<file path="src/rtl/logic_arbiter.sv">
// -----------------------------------------------------------------------------
// logic_arbiter
//   Shares one bitwise `logical` unit (AND/OR/XOR/NOR) between four requesters
//   using round-robin arbitration. One operation is in flight at a time: the
//   winner's operands and op code are latched on the grant edge, evaluated for
//   one cycle, and the registered result is held under a valid/ready handshake
//   tagged with the owning requester's index.
//
//   Optional feature macro: LOGIC_ARB_FASTPATH_EN
//     When defined, a new request seen on the result handshake edge is granted
//     straight away (RESP -> EXEC), giving one operation every two cycles.
//     When undefined, every operation returns through IDLE (three cycles).
//
// Ports
//   clk        in   system clock, rising edge
//   rst        in   asynchronous active-high reset
//   req        in   [3:0]     per-requester request, held until its gnt is seen
//   a_bus      in   [4*N-1:0] packed A operands, requester i at [i*N +: N]
//   b_bus      in   [4*N-1:0] packed B operands, same packing
//   op_bus     in   [7:0]     packed op codes, requester i at [2*i +: 2]
//                             00 AND, 01 OR, 10 XOR, 11 NOR
//   gnt        out  [3:0]     one-hot accept pulse, one cycle (the EXEC cycle)
//   busy       out            high whenever the arbiter is not IDLE
//   res        out  [N-1:0]   registered result
//   res_id     out  [1:0]     requester owning res
//   res_valid  out            res/res_id valid
//   res_ready  in             consumer accepts the result
// -----------------------------------------------------------------------------

module logical #(
    parameter int N = 8
) (
    input  logic [N-1:0] a,
    input  logic [N-1:0] b,
    input  logic [1:0]   op,
    output logic [N-1:0] y
);
    always_comb begin
        case (op)
            2'b00:   y = a & b;
            2'b01:   y = a | b;
            2'b10:   y = a ^ b;
            default: y = ~(a | b);
        endcase
    end
endmodule

module logic_arbiter #(
    parameter int N = 8
) (
    input  logic           clk,
    input  logic           rst,
    input  logic [3:0]     req,
    input  logic [4*N-1:0] a_bus,
    input  logic [4*N-1:0] b_bus,
    input  logic [7:0]     op_bus,
    output logic [3:0]     gnt,
    output logic           busy,
    output logic [N-1:0]   res,
    output logic [1:0]     res_id,
    output logic           res_valid,
    input  logic           res_ready
);
    typedef enum logic [1:0] {
        IDLE = 2'd0,
        EXEC = 2'd1,
        RESP = 2'd2
    } state_t;

    state_t       state_reg;
    logic [1:0]   rr_ptr_reg;
    logic [1:0]   win_reg;
    logic [N-1:0] a_reg;
    logic [N-1:0] b_reg;
    logic [1:0]   op_reg;

    logic [N-1:0] a_arr  [4];
    logic [N-1:0] b_arr  [4];
    logic [1:0]   op_arr [4];
    logic [1:0]   cand   [4];
    logic [3:0]   hit;
    logic [1:0]   pick_idx;
    logic         start_op;
    logic [N-1:0] logic_y;

    // Unpack the buses and build the rotated search order: candidate gi is the
    // requester gi+1 places after the last winner, so the last winner is
    // always checked last.
    genvar gi;
    generate
        for (gi = 0; gi < 4; gi++) begin : g_lane
            assign a_arr[gi]  = a_bus[gi*N +: N];
            assign b_arr[gi]  = b_bus[gi*N +: N];
            assign op_arr[gi] = op_bus[2*gi +: 2];
            assign cand[gi]   = rr_ptr_reg + 2'(gi + 1);
            assign hit[gi]    = req[cand[gi]];
        end
    endgenerate

    // Lowest search position with an active request wins; scanning downwards
    // lets the earliest position overwrite later ones.
    always_comb begin
        pick_idx = cand[0];
        for (int k = 3; k >= 0; k--) begin
            if (hit[k]) pick_idx = cand[k];
        end
    end

`ifdef LOGIC_ARB_FASTPATH_EN
    // A result handshake with a request pending starts the next op directly.
    assign start_op = (|req) &&
                      ((state_reg == IDLE) ||
                       (state_reg == RESP && res_valid && res_ready));
`else
    assign start_op = (|req) && (state_reg == IDLE);
`endif

    assign busy = (state_reg != IDLE);

    logical #(.N(N)) u_logical (
        .a  (a_reg),
        .b  (b_reg),
        .op (op_reg),
        .y  (logic_y)
    );

    always_ff @(posedge clk or posedge rst) begin
        if (rst) begin
            state_reg  <= IDLE;
            rr_ptr_reg <= 2'd3;      // requester 0 is searched first
            win_reg    <= 2'd0;
            a_reg      <= '0;
            b_reg      <= '0;
            op_reg     <= 2'd0;
            gnt        <= 4'd0;
            res        <= '0;
            res_id     <= 2'd0;
            res_valid  <= 1'b0;
        end else if (start_op) begin
            // Operands are captured here, so later bus changes cannot disturb
            // the in-flight operation.
            a_reg      <= a_arr[pick_idx];
            b_reg      <= b_arr[pick_idx];
            op_reg     <= op_arr[pick_idx];
            win_reg    <= pick_idx;
            rr_ptr_reg <= pick_idx;
            gnt        <= 4'b0001 << pick_idx;
            res_valid  <= 1'b0;
            state_reg  <= EXEC;
        end else begin
            case (state_reg)
                EXEC: begin
                    res       <= logic_y;
                    res_id    <= win_reg;
                    res_valid <= 1'b1;
                    gnt       <= 4'd0;
                    state_reg <= RESP;
                end
                RESP: begin
                    if (res_valid && res_ready) begin
                        res_valid <= 1'b0;
                        state_reg <= IDLE;
                    end
                end
                IDLE: begin
                    state_reg <= IDLE;
                end
                default: begin
                    state_reg <= IDLE;
                end
            endcase
        end
    end
endmodule

</file>
<file path="config.mk">
export PLATFORM = asap7
export DESIGN_NAME = logic_arbiter
export DESIGN_NICKNAME = d
export VERILOG_FILES = /design/src/rtl/logic_arbiter.sv
export SDC_FILE = /design/constraint.sdc
export NUM_CORES = 1
export LEC_CHECK = 0
export BUFFER_PORTS_ARGS = -buffer_cell BUFx2_ASAP7_75t_R
export CAP_MARGIN = 40
export CORE_UTILIZATION = 55
export CORNER = TC
export CTS_BUF_LIST = BUFx2_ASAP7_75t_R BUFx4_ASAP7_75t_R BUFx8_ASAP7_75t_R
export DETAILED_ROUTE_END_ITERATION = 16
export PLACE_DENSITY = 0.89
export SLEW_MARGIN = 20
export SYNTH_ARGS = -nofsm -noshare
export SYNTH_HDL_FRONTEND = slang
export SYNTH_SLANG_ARGS = --single-unit
</file>
<file path="constraint.sdc">
# times in ps, capacitances in fF
create_clock -name clk -period 310 [get_ports clk]
set_input_delay 0 -clock clk [delete_from_list [all_inputs] [get_ports clk]]
set_output_delay 0 -clock clk [all_outputs]
set_load 0.5 [all_outputs]
</file>
==> impl_metrics.ini, run 1 <==
[drt]
drtIter0Drc = 89
drtPass1Iterations = 4
avgViaCountPerCell = 6.94
vias = 4109
m4_length_um = 171
totalWireLength_mm = 1.21
ant_nets = 0
m3_length_um = 601
drc = 0
post_drt_wl_per_cell_um = 2.04
wl_m2_um = 359

[cts]
cts_root_buf = BUFx2
cts_buffer_depth = 2
cts_sinks = 39
htreeDepth = 2
cts_buffers = 5
cts_tree = built
clock_latency_ps = 56
path_clk_slew_ps = 40

[placement]
gp_congestion = 0.533
hpwl_um = 684
numPortBuffers = 94
dpl_cell_area_um2 = 51.2

[timing]
fin_crit_ps = 312
relSlewSlack = 0.540
max_slew.worst_pin.slew_ps = 147
report.final.slew_viol_count = 0
fin_skew_ps = 6.40
fmax_mhz = 3200
setup_viol = 4
hold_viol = 0
fin_ws_ps = -2.48
period_share = 1.01

[layout]
multi_input_area_um2 = 24.1
final_common_cell = BUFx2
post-route-util = 0.781
seqCellArea_um2 = 14.8
antenna_cells = 0
layout_common_cells = 192 x BUFx2, 69 x OA21x2, 39 x DFFASRHQNx1, 39 x TIEHIx1, 31 x NAND2x1
fillers = 322
syn2layout_area_growth_pct = 38.3
layout-drive-gt1-share = 0.593
finalInstanceArea_um2 = 59.4
nNetsFinal = 606

[power]
pwr-share-seq = 0.286
leakage_nw = 42.0
internal_power_mw = 0.737
netSwitchingPower_mw = 0.505
max-vdd-ir-drop_mv = 6.23
clkPwrFrac = 0.066
combPwrFrac = 0.648
power.density_mw_per_mm2 = 20900
switching_share = 0.406

[worst_setup_path]
critPathArrivalTime_ps = 352
endpoint_kind = flop
critPathBufInv = 2
path_cells = BUFx6f > NAND2x1 > AO22x2 > AOI22x1 > BUFx2 > AND3x1 > OA21x2 > OA21x2
reg2reg_depth = 8
cpMostUsedCell = OA21x2
cp_num_cells = 8
cp.required_ps = 350
cpMaxStageDelayCell = DFFASRHQNx1
crit_fanout = 8
crit_family = compound AO/OA/AOI/OAI gates
max_stage_delay_ps = 78
critPathKind = flop to flop
cp-start-kind = flop

[die]
dieWidth_um = 10.8
core_area_um2 = 76.0
rows = 32
chipHeight_um = 10.8
start_util = 0.565
die_area_um2 = 117
num_io_pins = 95

[logic_synthesis]
ys_ff_latch = 39
yosysWarningCount = 1
synth_flop_cell = DFFASRHQNx1
syn_area_per_cell_um2 = 0.140
synth-seq-area-share = 0.344
async_flop_share = 1.00
synth_cell_types = 35
synth_area_um2 = 42.9
syn_inst = 306

[outcome]
failed_checks = setup timing
status = finished with violations

[global_route]
grt_use_total = 0.115
grt_pass1_vias = 3798
grt_pass1_wl_mm = 1.78
grt.overflow.total = 0
grt_max_degree = 43

[worst_hold_path]
hold_depth = 5
hold_class = input pin to flop

[job]
cap_violations = 0
==> cell type report <==
type                    count  share of cell area
well taps                  64              0.0314
repair buffers            202               0.256
flip-flops and latches     39               0.249
clock buffers               6             0.00909
tie cells                  39              0.0287
clock inverters             2             0.00221
inverters                  24              0.0182
multi-input cells         216               0.405
==> what timing repair did <==
action,4_1_cts,5_1_grt
endpoints found under the hold margin,60,8
setup buffers,0,5
hold buffers,84,8
resized for setup,0,3
setup endpoints to repair,0,17
==> per-layer routing <==
layer | GRT usage | share of wire
M2 | 0.232 | 0.30
M3 | 0.238 | 0.50
M4 | 0.0405 | 0.14
M5 | 0.0528 | 0.061
M6 | 0 | 0
M7 | 0 | 0
==> metrics by stage <==
stage          hold WS, ps  total power, mW  setup WS (ps)  std cells  setup TNS [ps]
4_1_cts              0.256             1.20          0.648        577               0
3_3_place_gp          33.4             1.08           13.6        485               0
3_5_place_dp          33.6             1.10           8.72        485               0
5_1_grt             -0.550             1.28          -4.10        592           -21.9
2_1_floorplan         14.8             1.04           34.2        344               0
6_report             0.553             1.24          -2.48        592           -8.81
==> cells in the mapped netlist, drive strengths merged, types with 6 or more instances <==
cell        n  area (µm²)
AOI211      9        1.57
AND3       29        2.65
INV        24        1.08
AO221      17        2.52
OA21       68        6.94
MAJ         8        1.05
AO21       11       0.962
DFFASRHQN  39        14.8
OAI21       6       0.700
XOR2        8        1.28
NAND2      31        2.71
BUF        27        3.09
==> power by group through the flow <==
stage               Combinational [mW]  Sequential, mW  Clock [mW]
floorplan                        0.697           0.339           0
global placement                 0.719           0.364           0
detailed placement               0.730           0.368           0
CTS                              0.753           0.362      0.0802
global route                     0.835           0.360      0.0848
finish                           0.805           0.355      0.0816
==> kinds of logic (layout without fill, tap and decap cells) <==
logic type / after synthesis / after routing / share of synthesized area
fa+ha+maj: 8 / 8 / 0.0244
buf+inv: 51 / 234 / 0.0971
compound gates: 127 / 128 / 0.346
flops: 39 / 39 / 0.344
xor+xnor: 9 / 9 / 0.0340
simple gates: 71 / 71 / 0.153
other cells: 1 / 39 / 0.00102
==> worst register-to-register path: cells and delay by family (launching register included) <==
| family | cells | stage delay, ps |
|---|---|---|
| flip-flops | 1 | 78 |
| AO/OA/AOI/OAI | 4 | 109 |
| buffers and inverters | 2 | 71 |
| AND/OR/NAND/NOR | 2 | 40 |
==> path summary, 6_finish.rpt <==
path	slack, ps	start	endpoint
worst max-delay path	-2	rr_ptr_reg[1]	a_reg[4]
worst min-delay path	0.6	b_bus[5]	b_reg[5]
worst max register to register	-2	rr_ptr_reg[1]	a_reg[4]
worst min register to register	57	win_reg[1]	win_reg[1]
max in group asynchronous	234	rst	rr_ptr_reg[1]
min in group asynchronous	13	rst	state_reg[1]
No activity file was read; power rests on OpenSTA's default activity.
==> run 2: changes to the inputs <==
- CORE_UTILIZATION: 55 -> 54
- PLACE_DENSITY: 0.89 -> 0.88
- SYNTH_HIERARCHICAL: unset -> 1
- SYNTH_MINIMUM_KEEP_SIZE: unset -> 0
- clock period: 310 -> 290 ps (I/O delays scaled with it)
==> run 2 against run 1 <==
  * Clock skew down 1.1 ps
  * The flow still finishes with violations (setup timing)
  * Clock power up 4.3%
  * Final area down 4.2%
  * Sequential cell count unchanged
  * Via count down 1.9%
  * Sequential power down 15%
  * Core utilization up 1.1 points
  * Final cell count down 2.0%
  * Worst hold slack better by 2.4 ps
  * Global-route usage up 1.2 points
  * Register-to-register slack worse by 17 ps
  * Clock-buffer cell count unchanged
==> impl_metrics.ini, run 2 <==
[cts]
cts_sinks = 39
cts_root_buf = BUFx2
cts_buffers = 5
clock_latency_ps = 54
cts_buffer_depth = 2
path_clk_slew_ps = 37
htreeDepth = 2
cts_tree = built

[worst_setup_path]
critPathArrivalTime_ps = 346
cpMostUsedCell = BUFx3
critPathBufInv = 2
r2r_start = rr_ptr_reg[1]
crit_family = compound AO/OA/AOI/OAI gates
cp_num_cells = 8
path_cells = BUFx3 > XNOR2x2 > OAI21x1 > BUFx3 > AND3x1 > AO21x1 > AO32x1 > AO221x1
cpMaxStageDelayCell = DFFASRHQNx1
crit_fanout = 8
cp-start-kind = flop
max_stage_delay_ps = 71
reg2reg_depth = 8
r2r_end = a_reg[0]
worst-r2r-setup-slack_ps = -20
endpoint_kind = flop
cp.required_ps = 326
critPathKind = flop to flop

[worst_hold_path]
min_to = a_reg[4]
hold_start = a_bus[28]
hold_depth = 4
hold_class = input pin to flop

[drt]
vias = 4030
m3_length_um = 601
totalWireLength_mm = 1.19
drc = 0
wl_m2_um = 329
ant_nets = 0
drtIter0Drc = 141
m4_length_um = 199
post_drt_wl_per_cell_um = 2.04
drtPass1Iterations = 4
avgViaCountPerCell = 6.95

[logic_synthesis]
yosysTopAreaCell = DFFASRHQNx1
syn_inst = 302
yosysWarningCount = 33
ys_top_cells_by_count = 41 x INVx1, 39 x DFFASRHQNx1, 32 x AO21x1, 24 x AND2x2, 20 x NOR2x1
synth_area_um2 = 40.4
synth_top_area_frac = 0.366
ys_ff_latch = 39
synth_flop_cell = DFFASRHQNx1
yosys.cell_count.top_type = INVx1
synth-seq-area-share = 0.366
synth_area_leaders = DFFASRHQNx1 37%, AO21x1 6.9%, AND2x2 5.2%, AO32x1 4.9%, INVx1 4.4%
syn_area_per_cell_um2 = 0.134
async_flop_share = 1.00
synth_cell_types = 30

[power]
netSwitchingPower_mw = 0.515
pwr-share-seq = 0.232
report.power.total_mw = 1.30
max-vdd-ir-drop_mv = 6.26
internal_power_mw = 0.781
combPwrFrac = 0.702
clkPwrFrac = 0.066
leakage_nw = 39.6
power.density_mw_per_mm2 = 22800
switching_share = 0.398

[timing]
relSlewSlack = 0.726
setup_viol = 19
report.final.slew_viol_count = 0
fin_crit_ps = 310
max_slew.worst_pin.slew_ps = 87.7
hold_viol = 0
whs_ps = 3.00
rsz0062_at_grt = yes
fin_tns_setup_ps = -261
fin_ws_ps = -19.8
fmax_mhz = 3230
period_share = 1.07
fin_skew_ps = 5.28

[layout]
antenna_cells = 0
layout-drive-gt1-share = 0.531
layout_common_cells = 170 x BUFx2, 41 x INVx1, 39 x DFFASRHQNx1, 39 x TIEHIx1, 32 x AO21x1
syn2layout_area_growth_pct = 40.9
final_common_cell = BUFx2
post-route-util = 0.792
nNetsFinal = 596

[outcome]
status = finished with violations
failed_checks = setup timing

[placement]
pre_cts_slack_ps = -13.2
numPortBuffers = 94
gp_congestion = 0.537
hpwl_um = 694

[die]
core_area_um2 = 71.9
rows = 31
die_area_um2 = 113
num_io_pins = 95
dieWidth_um = 10.6
start_util = 0.562
chipHeight_um = 10.6

[global_route]
grt_use_total = 0.127
grt_max_degree = 27
grt_pass1_vias = 3811
grt.overflow.total = 0
grt_pass1_wl_mm = 1.81

[job]
cap_violations = 0
==> run 2: cell types whose count changed after synthesis, moves of 8 or more <==
cell and delta:
OA21x2 -58, NAND2x1 -26, AND2x2 +23, AO21x1 +21
INVx1 +18, NOR2x1 +17, AO32x1 +16, AND3x1 -9
AOI211x1 -9, XNOR2x2 +9, XOR2x2 -8
==> run 2: what timing repair did <==
item,CTS,global route
endpoints found under the hold margin,59,0
pin swaps,3,5
resized for setup,3,1
hold buffers,71,0
endpoints found under the setup margin,15,19
setup buffers,9,0
cloned,1,1
==> run 2: how the worst max path moves through the flow <==
stage | start | end | slack [ps]
final | rr_ptr_reg[1] | a_reg[0] | -20
after detailed placement | rr_ptr_reg[1] | a_reg[0] | -13
after floorplan | rr_ptr_reg[1] | b_reg[0] | -2
after global routing | rr_ptr_reg[1] | a_reg[1] | -22
after global placement | rr_ptr_reg[1] | b_reg[0] | -10
after CTS | rr_ptr_reg[1] | b_reg[0] | -10
==> run 2: power groups by stage <==
stage,clock [mW],sequential (mW),combinational [mW]
floorplan,0,0.304,0.728
global placement,0,0.304,0.799
detailed placement,0,0.306,0.812
CTS,0.0852,0.299,0.875
global route,0.0887,0.303,0.937
finish,0.0851,0.300,0.910
==> run 2: logic make-up (layout without fill, tap and decap cells) <==
family / after synthesis / in the layout / share of synthesized area
flip-flops: 39 / 39 / 0.366
XOR/XNOR: 9 / 9 / 0.0357
AO/OA/AOI/OAI: 100 / 100 / 0.288
adder cells (fa/ha/maj): 8 / 8 / 0.0267
other: 1 / 39 / 0.00108
AND/OR/NAND/NOR: 81 / 81 / 0.179
buffers and inverters: 64 / 242 / 0.103
==> run 2: area by class of cell <==
class | instances | area [µm²]
Inverter | 43 | 1.91
Multi-Input combinational cell | 198 | 21.5
Timing Repair Buffer | 191 | 14.5
Clock buffer | 6 | 0.539
Tap cell | 62 | 1.81
Sequential cell | 39 | 14.8
Fill cell | 284 | 15.0
Tie cell | 39 | 1.71
Clock inverter | 2 | 0.131
==> run 2: per-layer routing <==
layer	share of wire	track usage	vias to the layer above
M1	-	-	1462
M2	0.28	0.250	2022
M3	0.51	0.279	489
M4	0.17	0.0454	57
M5	0.046	0.0405	0
M6	0	0	0
M7	0	0	-
==> run 2: per-stage QoR <==
step / cells / instance area (µm²)
floorplan: 340 / 42.1
global placement: 490 / 49.9
detailed placement: 490 / 49.9
CTS: 579 / 56.8
global route: 580 / 56.9
finish: 580 / 56.9
==> run 2: worst reg2reg max path: stages, from the launching register on <==
cell and delay, ps:
DFFASRHQNx1 71, BUFx3 24, XNOR2x2 35, OAI21x1 25
BUFx3 40, AND3x1 27, AO21x1 16, AO32x1 26
AO221x1 28
